### src/rtl/rvee_rf_arb.sv
`default_nettype none
// ============================================================================
// Module   : rvee_rf_arb
// Brief    : Register-file access controller for the RVee core. Zero-fills
//            x1..x(N_REGS-1) after reset, passes pipeline writeback and rs1
//            reads through, and grants a debug requester exclusive
//            single-register access by stalling the pipeline around it.
// Revision : 1.0 - initial release
// ============================================================================
module rvee_rf_arb #(
  parameter int XLEN    = 32,
  parameter int N_REGS  = 32,
  parameter int DBG_GAP = 4,
  localparam int AW     = $clog2(N_REGS)
) (
  input  logic            clk,
  input  logic            rst,

  // pipeline writeback request
  input  logic            wb_we_i,
  input  logic [AW-1:0]   wb_rd_i,
  input  logic [XLEN-1:0] wb_data_i,

  // pipeline rs1 read
  input  logic [AW-1:0]   pipe_rs1_i,
  output logic [XLEN-1:0] pipe_rs1_data_o,
  output logic            pipe_stall_o,

  // register-file ports
  output logic            rf_wb_we_o,
  output logic [AW-1:0]   rf_wb_rd_o,
  output logic [XLEN-1:0] rf_wb_data_o,
  output logic [AW-1:0]   rf_rs1_o,
  input  logic [XLEN-1:0] rf_rs1_data_i,
  output logic            rf_fw_block_o,

  // debug request channel
  input  logic            dbg_req_valid_i,
  input  logic            dbg_req_we_i,
  input  logic [AW-1:0]   dbg_req_addr_i,
  input  logic [XLEN-1:0] dbg_req_wdata_i,
  output logic            dbg_req_ready_o,

  // debug response channel
  output logic            dbg_rsp_valid_o,
  output logic [XLEN-1:0] dbg_rsp_rdata_o,
  input  logic            dbg_rsp_ready_i
);

  // Gap counter must hold DBG_GAP; keep at least one bit when DBG_GAP is 0.
  localparam int GW = (DBG_GAP > 0) ? $clog2(DBG_GAP + 1) : 1;

  localparam logic [AW-1:0] c_last_reg = AW'(N_REGS - 1);
  localparam logic [GW-1:0] c_gap_load = GW'(DBG_GAP);

  typedef enum logic [2:0] {
    S_INIT   = 3'd0,
    S_IDLE   = 3'd1,
    S_STALL  = 3'd2,
    S_ACCESS = 3'd3,
    S_RESP   = 3'd4
  } state_t;

  state_t          r_state;
  logic [AW-1:0]   r_cnt;
  logic [GW-1:0]   r_gap;
  logic [XLEN-1:0] r_rsp_rdata;

  state_t          w_state_nxt;
  logic [AW-1:0]   w_cnt_nxt;
  logic [GW-1:0]   w_gap_nxt;
  logic [XLEN-1:0] w_rsp_rdata_nxt;

  logic            w_wb_we;
  logic [AW-1:0]   w_wb_rd;
  logic [XLEN-1:0] w_wb_data;
  logic [AW-1:0]   w_rs1;
  logic            w_stall;
  logic            w_fw_block;
  logic            w_req_ready;
  logic            w_rsp_valid;

  // State, counters and captured debug read data.
  always_ff @(posedge clk or posedge rst) begin
    if (rst) begin
      r_state     <= S_INIT;
      r_cnt       <= AW'(1);
      r_gap       <= '0;
      r_rsp_rdata <= '0;
    end else begin
      r_state     <= w_state_nxt;
      r_cnt       <= w_cnt_nxt;
      r_gap       <= w_gap_nxt;
      r_rsp_rdata <= w_rsp_rdata_nxt;
    end
  end

  // Next-state logic and per-state register-file port steering.
  always_comb begin
    w_state_nxt     = r_state;
    w_cnt_nxt       = r_cnt;
    w_gap_nxt       = r_gap;
    w_rsp_rdata_nxt = r_rsp_rdata;
    w_wb_we         = 1'b0;
    w_wb_rd         = '0;
    w_wb_data       = '0;
    w_rs1           = pipe_rs1_i;
    w_stall         = 1'b1;
    w_fw_block      = 1'b0;
    w_req_ready     = 1'b0;
    w_rsp_valid     = 1'b0;

    case (r_state)
      S_INIT: begin
        // The register file has no reset: walk x1..x(N_REGS-1) writing zero.
        w_wb_we   = 1'b1;
        w_wb_rd   = r_cnt;
        w_cnt_nxt = r_cnt + AW'(1);
        if (r_cnt == c_last_reg) begin
          w_state_nxt = S_IDLE;
        end
      end

      S_IDLE: begin
        w_wb_we   = wb_we_i;
        w_wb_rd   = wb_rd_i;
        w_wb_data = wb_data_i;
        w_stall   = 1'b0;
        if (r_gap != '0) begin
          // Debug requests are ignored until the gap has drained.
          w_gap_nxt = r_gap - GW'(1);
        end else if (dbg_req_valid_i) begin
          w_state_nxt = S_STALL;
        end
      end

      S_STALL: begin
        // Let the instruction already in WB retire while the front freezes.
        w_wb_we     = wb_we_i;
        w_wb_rd     = wb_rd_i;
        w_wb_data   = wb_data_i;
        w_state_nxt = S_ACCESS;
      end

      S_ACCESS: begin
        // Debug owns both ports; forwarding makes a write read back its data.
        w_fw_block      = 1'b1;
        w_req_ready     = 1'b1;
        w_rs1           = dbg_req_addr_i;
        w_wb_we         = dbg_req_we_i && (dbg_req_addr_i != '0);
        w_wb_rd         = dbg_req_addr_i;
        w_wb_data       = dbg_req_wdata_i;
        w_rsp_rdata_nxt = rf_rs1_data_i;
        w_state_nxt     = S_RESP;
      end

      S_RESP: begin
        // WB only carries bubbles here, so passing it through is harmless.
        w_wb_we     = wb_we_i;
        w_wb_rd     = wb_rd_i;
        w_wb_data   = wb_data_i;
        w_rsp_valid = 1'b1;
        if (dbg_rsp_ready_i) begin
          w_gap_nxt   = c_gap_load;
          w_state_nxt = S_IDLE;
        end
      end

      default: begin
        w_state_nxt = S_INIT;
      end
    endcase
  end

  // While reset is held every output is forced quiet except the stall.
  assign pipe_rs1_data_o = rf_rs1_data_i;
  assign pipe_stall_o    = rst | w_stall;
  assign rf_wb_we_o      = ~rst & w_wb_we;
  assign rf_wb_rd_o      = rst ? '0 : w_wb_rd;
  assign rf_wb_data_o    = rst ? '0 : w_wb_data;
  assign rf_rs1_o        = rst ? '0 : w_rs1;
  assign rf_fw_block_o   = ~rst & w_fw_block;
  assign dbg_req_ready_o = ~rst & w_req_ready;
  assign dbg_rsp_valid_o = ~rst & w_rsp_valid;
  assign dbg_rsp_rdata_o = rst ? '0 : r_rsp_rdata;

endmodule
`default_nettype wire

### config.mk
export PLATFORM = ihp-sg13g2
export DESIGN_NAME = rvee_rf_arb
export DESIGN_NICKNAME = d
export VERILOG_FILES = /design/src/rtl/rvee_rf_arb.sv
export SDC_FILE = /design/constraint.sdc
export NUM_CORES = 1
export LEC_CHECK = 0
export CORE_MARGIN = 20
export CORE_UTILIZATION = 36
export DETAILED_ROUTE_END_ITERATION = 7
export DONT_BUFFER_PORTS = 1
export PLACE_DENSITY = 0.55
export SYNTH_ARGS = -nofsm -noshare
export SYNTH_HDL_FRONTEND = slang
export SYNTH_SLANG_ARGS = --single-unit
### constraint.sdc
create_clock -name clk -period 1.58 [get_ports clk]
set_input_delay 0 -clock clk [delete_from_list [all_inputs] [get_ports clk]]
set_output_delay 0 -clock clk [all_outputs]
set_load 0.1 [all_outputs]
==> results of run 1 <==
[report_power, final]
group          internal [mW]  switching, mW
Clock                  0.219          0.249
Sequential              2.16          0.192
Combinational           1.25           2.36
[repair_timing]
action,in CTS,in global routing
hold buffers,34,0
endpoints found under the hold margin,37,0
resized for setup,0,2
endpoints found under the setup margin,0,14
[area by class of cell]
class | instances | share of cell area [%]
inverter | 37 | 2.97
sequential | 43 | 30.5
timing repair buffer | 140 | 29.2
clock inverter | 5 | 0.394
multi-input combinational | 226 | 35.1
clock buffer | 9 | 1.89
[flip-flops by register name, indices dropped and copies added, names as in the netlist]
| name | count |
|---|---|
| r_state | 3 |
| r_cnt | 5 |
| r_rsp_rdata | 32 |
| r_gap | 3 |
[per-stage QoR]
step / setup slack (ns) / hold WS [ns] / area (um^2)
finish: 0.127 / 0.0000775 / 6910
global route: 0.00535 / 0.000891 / 6910
CTS: 0.0582 / 0.000405 / 6910
detailed placement: 0.322 / 0.000408 / 6200
global placement: 0.372 / 0.000408 / 6200
floorplan: 0.0668 / 0.0815 / 5330
[cells in the mapped netlist (all sizes together)]
library cell,n
nor2,6
nor3,3
buf,54
a21oi,15
xnor2,2
nand2b,6
dfrbpq,43
nand3b,1
inv,37
nand3,4
nor4,3
mux2,41
nand2,54
xor2,3
nand4,2
a21o,1
o21ai,41
a22oi,6
nor2b,37
or2,1
[worst max path at each step]
stage | start | to | slack (ns) | depth (start not counted)
2_1_floorplan | rst | rf_wb_data_o[10] | 0.07 | 6
3_3_place_gp | r_state[1] | rf_wb_data_o[24] | 0.37 | 8
3_5_place_dp | r_state[1] | rf_wb_data_o[24] | 0.32 | 8
4_1_cts | r_state[1] | rf_wb_data_o[24] | 0.06 | 8
5_1_grt | r_state[2] | rf_rs1_o[0] | 0.005 | 6
6_report | r_state[1] | rf_wb_data_o[24] | 0.13 | 8
[metal layers]
metal / routed length, um / global-route usage, % / up-vias
Metal1: - / - / 1361
Metal2: 8150 / 19.5 / 1229
Metal3: 5760 / 10.3 / 39
Metal4: 254 / 0.0873 / 0
Metal5: 0 / 0 / -
[logic make-up (layout without fill, tap and decap cells)]
kind of cell / after synthesis / count (layout) / synth area share [%]
xor gates and xnor gates: 5 / 5 / 1.36
buffers and inverters: 91 / 191 / 15.0
DFF: 43 / 43 / 39.5
muxes: 41 / 41 / 14.0
AOI/OAI and AO/OA: 63 / 63 / 11.0
and+or+nand+nor: 117 / 117 / 19.2
==> results.cfg, run 1 <==
[outcome]
status = finished, final reports clean

[critical_path]
cp_slowest_cell = dfrbpq_1
crit_arrival_ns = 1.45
r2r_end = r_rsp_rdata[27]
rr_startpoint = r_state[2]
cp_top_family = buffers and inverters
start_kind = flip-flop
critPathMaxFanout = 8
path_buf_inv = 5
slowest_delay_ns = 0.25
end_kind = output pin
r2r_cells = 4
cp_cell_sequence = buf_1 -> nor2_2 -> o21ai_1 -> buf_8 -> buf_2 -> buf_2 -> o21ai_1 -> buf_8
critPathKind = flip-flop to output pin
r2r_setup_slack_ns = 0.38
worstPathRequired_ns = 1.58

[timing]
setup_tns_ns = 0
fin_crit_ns = 1.45
period_share_pct = 92.0
max_freq_mhz = 688
setup_viol = 0
worst_slew_pin_slew_ns = 0.439
hold_viol = 0
drv_fanout = 0
slew-limit-headroom_pct = 82.5
rsz0062_at_grt = no
report.final.slew_viol_count = 0
clock_skew_ns = 0.00527

[power_and_ir_drop]
total_leakage_power_nw = 517
total_power_mw = 6.43
irDropWorstVdd_mv = 13.1
power.density_nw_per_um2 = 930

[yosys]
synth_area_per_cell_um2 = 14.8
synth.yosys.warnings = 1
syn_inst = 360
syn_area_um2 = 5330
ys_top_cells_by_area = dfrbpq_1 40%, mux2_1 14%, o21ai_1 7.0%
synth_seq_cells = 43
synth_cell_type_count = 29
yosys.area.top_type_share_pct = 39.5
synth_top_area_cell = dfrbpq_1
ys_seq_area_share_pct = 39.5
syn_nets = 477

[layout]
layout_common_cells = 53 x buf_1, 45 x nand2_1, 43 x dfrbpq_1
drive_above_1_share_pct = 17.0
layout_commonest_cell = buf_1
finalNetCount = 574
seq_area_um2 = 2110
synthToLayoutAreaGrowth_pct = 29.8
diodes = 0
final_util_pct = 48.6
multi_input_area_um2 = 2420
stdcell_count = 460
fillers = 824

[clock_network]
cts_root_buf = buf_4
clk_latency_ns = 0.23
clk_pin_slew_worst_paths_ns = 0.05
cts_setup_buffers = 0
h-tree-depth = 3
clock_path_buffers = 2
cts_sinks = 43
cts_tree = done
numCtsBuffers = 9

[die]
tap_cells = 0
die_y_um = 162
die_area_um2 = 26100
initial_core_util_pct = 37.4
ios = 228
core_um2 = 14200
die_w_um = 162
row_count = 31

[route]
avgViaCountPerCell = 5.72
drc = 0
drtAntennaViolNets = 0
wirelength_um = 14200
vias = 2629
drt_iter0_drc = 161
wl_per_cell_um = 30.8
firstDrtPassIters = 4

[worst_hold_path]
worstHoldPathType = input port to output pin
holdPathEnd = pipe_rs1_data_o[8]
min_from = rf_rs1_data_i[8]
holdPathStages = 0

[run]
maxCapViolCount = 0

[grt]
grt_max_degree = 47
grt_overflow = 0
antenna_found_initial = 0
grt_pass1_wl_um = 20400
grt_pass1_vias = 2687
grt_usage_pct = 7.18

[placement]
dp.cells = 412
gp_congestion = 0.588
post-dp-hpwl_um = 11700
port_buffers = 0
Power figures use the tool's default switching activity.
==> inputs of run 2 (changes only) <==
--- a/config.mk
+++ b/config.mk
@@ -5,6 +5,7 @@
 export SDC_FILE = /design/constraint.sdc
 export NUM_CORES = 1
 export LEC_CHECK = 0
+export ABC_AREA = 1
 export CORE_MARGIN = 20
 export CORE_UTILIZATION = 36
 export DETAILED_ROUTE_END_ITERATION = 7
==> run 2 against run 1 <==
Net effect: worst hold slack about the same; sequential power about the same; critical endpoint is now rf_wb_rd_o[1]; via count up 6.0%; core utilization increased by 1.7 points; design area decreased by 2.2%.
==> results.cfg, run 2 <==
[outcome]
status = finished, final reports clean

[route]
avgViaCountPerCell = 5.54
wl_metal3_um = 6440
drtAntennaViolNets = 0
drc = 0
wl_per_cell_um = 28.8
firstDrtPassIters = 4
drt_iter0_drc = 138
wl_metal4_um = 202
wl_metal2_um = 7860
vias = 2788
wirelength_um = 14500

[clock_network]
cts_sinks = 43
clk_latency_ns = 0.23
clk_pin_slew_worst_paths_ns = 0.05
clock_path_buffers = 2
cts_root_buf = buf_4
cts_tree = done
h-tree-depth = 3
numCtsBuffers = 9

[yosys]
syn_nets = 513
synth_seq_cells = 43
ys_seq_area_share_pct = 41.2
ys_top_cells_by_area = dfrbpq_1 41%, inv_1 6.7%, nor2_1 6.5%
synth_top_area_cell = dfrbpq_1
yosys.area.top_type_share_pct = 41.2
synth.most_common_cell = inv_1
synth_common_cells = 63 x inv_1, 46 x nor2_1, 43 x buf_1, 43 x dfrbpq_1
synth_area_per_cell_um2 = 12.9
syn_inst = 396
syn_area_um2 = 5110
synth.yosys.warnings = 1
synth_ff_type = dfrbpq_1
synth_cell_type_count = 22

[power_and_ir_drop]
total_power_mw = 6.52
power.density_nw_per_um2 = 964
irDropWorstVdd_mv = 14.1
total_leakage_power_nw = 470

[grt]
grt_pass1_wl_um = 21600
grt_max_degree = 47
grt_overflow = 0
grtUsagemetal2_pct = 19.9
grtUsagemetal4_pct = 0.0178
grt_pass1_vias = 2926
metal3_usage_pct = 12.1
grt_usage_pct = 7.78
top_usage_layer = Metal2
antenna_found_initial = 0

[critical_path]
end_kind = output pin
worstPathRequired_ns = 1.58
crit_start = r_state[0]
rr_startpoint = r_state[0]
worstSetupEndpoint = rf_wb_rd_o[1]
r2r_setup_slack_ns = 0.38
critPathKind = flip-flop to output pin
critPathMaxFanout = 7
r2r_end = r_rsp_rdata[8]
r2r_cells = 6
start_kind = flip-flop
crit_arrival_ns = 1.45

[worst_hold_path]
worstHoldPathType = input port to output pin
holdPathStages = 0

[timing]
fin_ws_ns = 0.132
setup_viol = 0
report.final.slew_viol_count = 0
fin_crit_ns = 1.45
rsz0062_at_grt = no
period_share_pct = 91.7
drv_fanout = 0
hold_viol = 0
slew-limit-headroom_pct = 82.6
max_freq_mhz = 690
clock_skew_ns = 0.00297
worst_slew_pin_slew_ns = 0.437

[layout]
drive_above_1_share_pct = 14.7
finalNetCount = 617
synthToLayoutAreaGrowth_pct = 32.2
largest_reg_flops = 32
layout_commonest_cell = inv_1
final_util_pct = 50.3
layout_common_cells = 67 x inv_1, 65 x buf_1, 46 x nor2_1
stdcell_count = 503
diodes = 0
reg.largest.list = r_rsp_rdata x32, r_cnt x5
top_register = r_rsp_rdata

[placement]
port_buffers = 0
post-dp-hpwl_um = 11800
pre_cts_ws_ns = 0.317
gp_congestion = 0.638
dp.cells = 452

[die]
die_y_um = 159
die_area_um2 = 25300
row_count = 30
ios = 228
die_w_um = 159
initial_core_util_pct = 38.0
core_um2 = 13400
tap_cells = 0

[run]
maxCapViolCount = 0
-- run 2: changes by cell type after synthesis, sizes merged, moves of 6 or more --
cell / previous run / this run
mux2: 41 / 14
nand2b: 6 / 0
nand3: 4 / 36
inv: 37 / 64
a21oi: 15 / 36
nor2: 6 / 48
nand2: 54 / 35
o21ai: 41 / 33
nor2b: 37 / 16
-- run 2: timing repair --
| item | CTS | global route |
|---|---|---|
| resized for setup | 0 | 4 |
| endpoints found under the setup margin | 0 | 21 |
| endpoints found under the hold margin | 34 | 0 |
| hold buffers | 33 | 0 |
| setup buffers | 0 | 6 |
-- run 2: routing by layer --
| metal | up-vias | share of wire (%) |
|---|---|---|
| Metal1 | 1465 | - |
| Metal2 | 1277 | 54 |
| Metal3 | 46 | 44 |
| Metal4 | 0 | 1.4 |
| Metal5 | - | 0 |
-- run 2: final cells by class --
class / count / area (um^2)
clock inverters: 5 / 27.2
repair buffers: 148 / 1950
multi-input cells: 234 / 2180
fillers: 798 / 6680
flip-flops and latches: 43 / 2110
inverters: 64 / 356
clock buffers: 9 / 131
-- run 2: cells by family (layout without fill, tap and decap cells) --
family | after synthesis | after routing | synth area share (%)
XOR/XNOR | 4 | 4 | 1.14
AND/OR/NAND/NOR | 143 | 143 | 23.4
AO/OA/AOI/OAI | 73 | 73 | 13.1
multiplexers | 14 | 14 | 4.97
flip-flops | 43 | 43 | 41.2
buffers and inverters | 119 | 226 | 16.2
-- run 2: worst min-delay path by stage --
stage | endpoint | start | slack (ns)
global placement | pipe_rs1_data_o[10] | rf_rs1_data_i[10] | 0.0004
finish | pipe_rs1_data_o[25] | rf_rs1_data_i[25] | 0.00008
global route | pipe_rs1_data_o[25] | rf_rs1_data_i[25] | 0.0009
detailed placement | pipe_rs1_data_o[7] | rf_rs1_data_i[7] | 0.0004
CTS | pipe_rs1_data_o[28] | rf_rs1_data_i[28] | 0.0004
floorplan | r_rsp_rdata[11] | rf_rs1_data_i[11] | 0.11
-- run 2: critical path, cell delays in order (launching register included) --
cell and delay, ns:
dfrbpq_2 0.24, inv_4 0.05, nor3_2 0.16, nand3b_1 0.20, buf_1 0.11, buf_1 0.10, nand2_1 0.06, a21oi_1 0.08
buf_2 0.23
-- run 2: per-stage QoR --
stage	TNS, ns	instance area [um^2]	hold WS (ns)
finish	0	6760	0.0000752
global route	0	6760	0.000911
CTS	0	6730	0.000406
detailed placement	0	6030	0.000409
global placement	0	6030	0.000409
floorplan	-5.25	5140	0.114
-- run 2: report_power, final --
group / internal (mW) / switching (mW) / total (mW)
registers: 2.20 / 0.172 / 2.37
logic: 1.08 / 2.59 / 3.68
clock network: 0.219 / 0.251 / 0.470
==> inputs of run 3 (changes only) <==
--- a/config.mk
+++ b/config.mk
@@ -6,11 +6,14 @@
 export NUM_CORES = 1
 export LEC_CHECK = 0
 export ABC_AREA = 1
+export CELL_PAD_IN_SITES_DETAIL_PLACEMENT = 0
+export CELL_PAD_IN_SITES_GLOBAL_PLACEMENT = 1
 export CORE_MARGIN = 20
 export CORE_UTILIZATION = 36
+export CTS_BUF_LIST = sg13g2_buf_16
 export DETAILED_ROUTE_END_ITERATION = 7
 export DONT_BUFFER_PORTS = 1
-export PLACE_DENSITY = 0.55
+export PLACE_DENSITY = 0.73
 export SYNTH_ARGS = -nofsm -noshare
 export SYNTH_HDL_FRONTEND = slang
 export SYNTH_SLANG_ARGS = --single-unit
==> run 3 against run 2 <==
Net effect: design area increased by 4.0%; maximum frequency increased by 2.0%; worst hold slack about the same; sequential share of layout area decreased by 1.3 points; die area unchanged; register-to-register slack got worse by 0.04 ns; setup slack improved by 0.029 ns; critical endpoint is now rf_wb_data_o[23].
==> results.cfg, run 3 (synthesized netlist as in run 2, its figures left out) <==
[timing]
hold_slack_ns = 0.0000752
slew-limit-headroom_pct = 82.3
period_share_pct = 89.8
setup_viol = 0
clock_skew_ns = 0.00271
hold_viol = 0
fin_crit_ns = 1.42
max_freq_mhz = 704
setup_tns_ns = 0
worst_slew_pin_slew_ns = 0.443
report.final.slew_viol_count = 0
rsz0062_at_grt = no
drv_fanout = 0

[clock_network]
clk_pin_slew_worst_paths_ns = 0.02
clock_path_buffers = 2
cts_sinks = 43
numCtsBuffers = 9
cts_tree = done
clk_latency_ns = 0.16
cts_root_buf = buf_16
cts_setup_buffers = 0
h-tree-depth = 3

[placement]
placedInstanceArea_um2 = 6040
post-dp-hpwl_um = 12200
port_buffers = 0
dp.cells = 456
gp_congestion = 0.617

[power_and_ir_drop]
total_leakage_power_nw = 464
p_seq_share_pct = 32.8
clkPwrFrac_pct = 16.5
p_int_mw = 4.11
sw_frac_of_total_pct = 43.1
power_frac_comb_pct = 50.7
irDropWorstVdd_mv = 8.14
power.density_nw_per_um2 = 1030
p_switching_mw = 3.12

[route]
wl_metal2_um = 8370
wl_metal4_um = 161
wl_per_cell_um = 29.2
wirelength_um = 14700
drtAntennaViolNets = 0
vias = 2810
avgViaCountPerCell = 5.56
drt_iter0_drc = 127
firstDrtPassIters = 4
wl_metal3_um = 6170
drc = 0

[layout]
final_util_pct = 52.3
diodes = 0
largest_reg_flops = 32
finalInstanceArea_um2 = 7030
reg.largest.list = r_rsp_rdata x32, r_cnt x5
stdcell_count = 505
synthToLayoutAreaGrowth_pct = 37.5
layout_common_cells = 69 x inv_1, 68 x buf_1, 46 x nor2_1
top_register = r_rsp_rdata
drive_above_1_share_pct = 13.7
finalNetCount = 617
fillers = 772
layout_commonest_cell = inv_1

[outcome]
status = finished, final reports clean

[worst_hold_path]
worstHoldPathType = input port to output pin

[die]
initial_core_util_pct = 38.0
die_w_um = 159
die_area_um2 = 25300
ios = 228
die_y_um = 159
row_count = 30
tap_cells = 0
core_um2 = 13400

[grt]
grt_pass1_wl_um = 22200
grt_overflow = 0
grt_max_degree = 47
grt_usage_pct = 7.87
grt_pass1_vias = 2907
antenna_found_initial = 1

[critical_path]
slowest_delay_ns = 0.25
cp_slowest_cell = dfrbpq_1
end_kind = output pin
worstPathRequired_ns = 1.58
crit_arrival_ns = 1.42
start_kind = flip-flop
critPathMaxFanout = 6
cp_cell_sequence = inv_1 -> nor3_2 -> inv_1 -> nand3b_1 -> buf_1 -> buf_1 -> nand3_1 -> o21ai_1 -> buf_8
critPathKind = flip-flop to output pin

[run]
maxCapViolCount = 0
[run 3: cell count changes in the layout (fill, tap and decap cells not counted), sizes merged]
cell,previous run,this run
inv,69,71
[run 3: path summary, 6_finish.rpt]
check / slack [ns] / depth (start not counted) / startpoint / end
min in group asynchronous: 0.12 / 1 / rst / r_rsp_rdata[7]
max reg2reg: 0.34 / 8 / r_state[0] / r_rsp_rdata[22]
min reg2reg: 0.29 / 2 / r_rsp_rdata[13] / r_rsp_rdata[13]
max in group asynchronous: 0.89 / 4 / rst / r_state[1]
max: 0.16 / 9 / r_state[2] / rf_wb_data_o[23]
min: 0.00008 / 0 / rf_rs1_data_i[27] / pipe_rs1_data_o[27]
[run 3: power groups by stage]
stage | clock network (mW) | registers (mW) | logic, mW
6_report | 1.19 | 2.37 | 3.67
5_1_grt | 1.25 | 2.41 | 3.89
4_1_cts | 1.22 | 2.37 | 3.65
3_5_place_dp | 0 | 2.38 | 3.59
3_3_place_gp | 0 | 2.37 | 3.55
2_1_floorplan | 0 | 2.34 | 2.99
[run 3: layout make-up]
cell class | count | area, um^2 | area share [%]
multi-input combinational | 234 | 2180 | 31.0
clock buffer | 9 | 408 | 5.80
clock inverter | 7 | 38.1 | 0.542
timing repair buffer | 148 | 1940 | 27.6
inverter | 64 | 356 | 5.06
sequential | 43 | 2110 | 30.0
[run 3: what timing repair did]
| item | 4_1_cts | 5_1_grt |
|---|---|---|
| resized for setup | 0 | 4 |
| setup endpoints to repair | 0 | 22 |
| endpoints found under the hold margin | 33 | 0 |
| hold buffers | 33 | 0 |
[run 3: critical path: cells and delay by family, from the launching register on]
kind | cells | cell delay (ns)
compound gates | 1 | 0.09
buf+inv | 5 | 0.58
flops | 1 | 0.25
simple gates | 3 | 0.34
[run 3: metal layers]
| layer | vias to the layer above | share of wire (%) | GRT usage [%] |
|---|---|---|---|
| Metal4 | 2 | 1.1 | 0.0534 |
| Metal3 | 44 | 42 | 11.9 |
| Metal1 | 1475 | - | - |
| Metal5 | - | 0.14 | 0 |
| Metal2 | 1289 | 57 | 20.5 |
[run 3: through the flow]
stage          setup WS [ns]  power [mW]
2_1_floorplan         -0.176        5.32
3_3_place_gp           0.330        5.92
3_5_place_dp           0.220        5.98
4_1_cts               0.0353        7.24
5_1_grt              0.00539        7.54
6_report               0.161        7.24
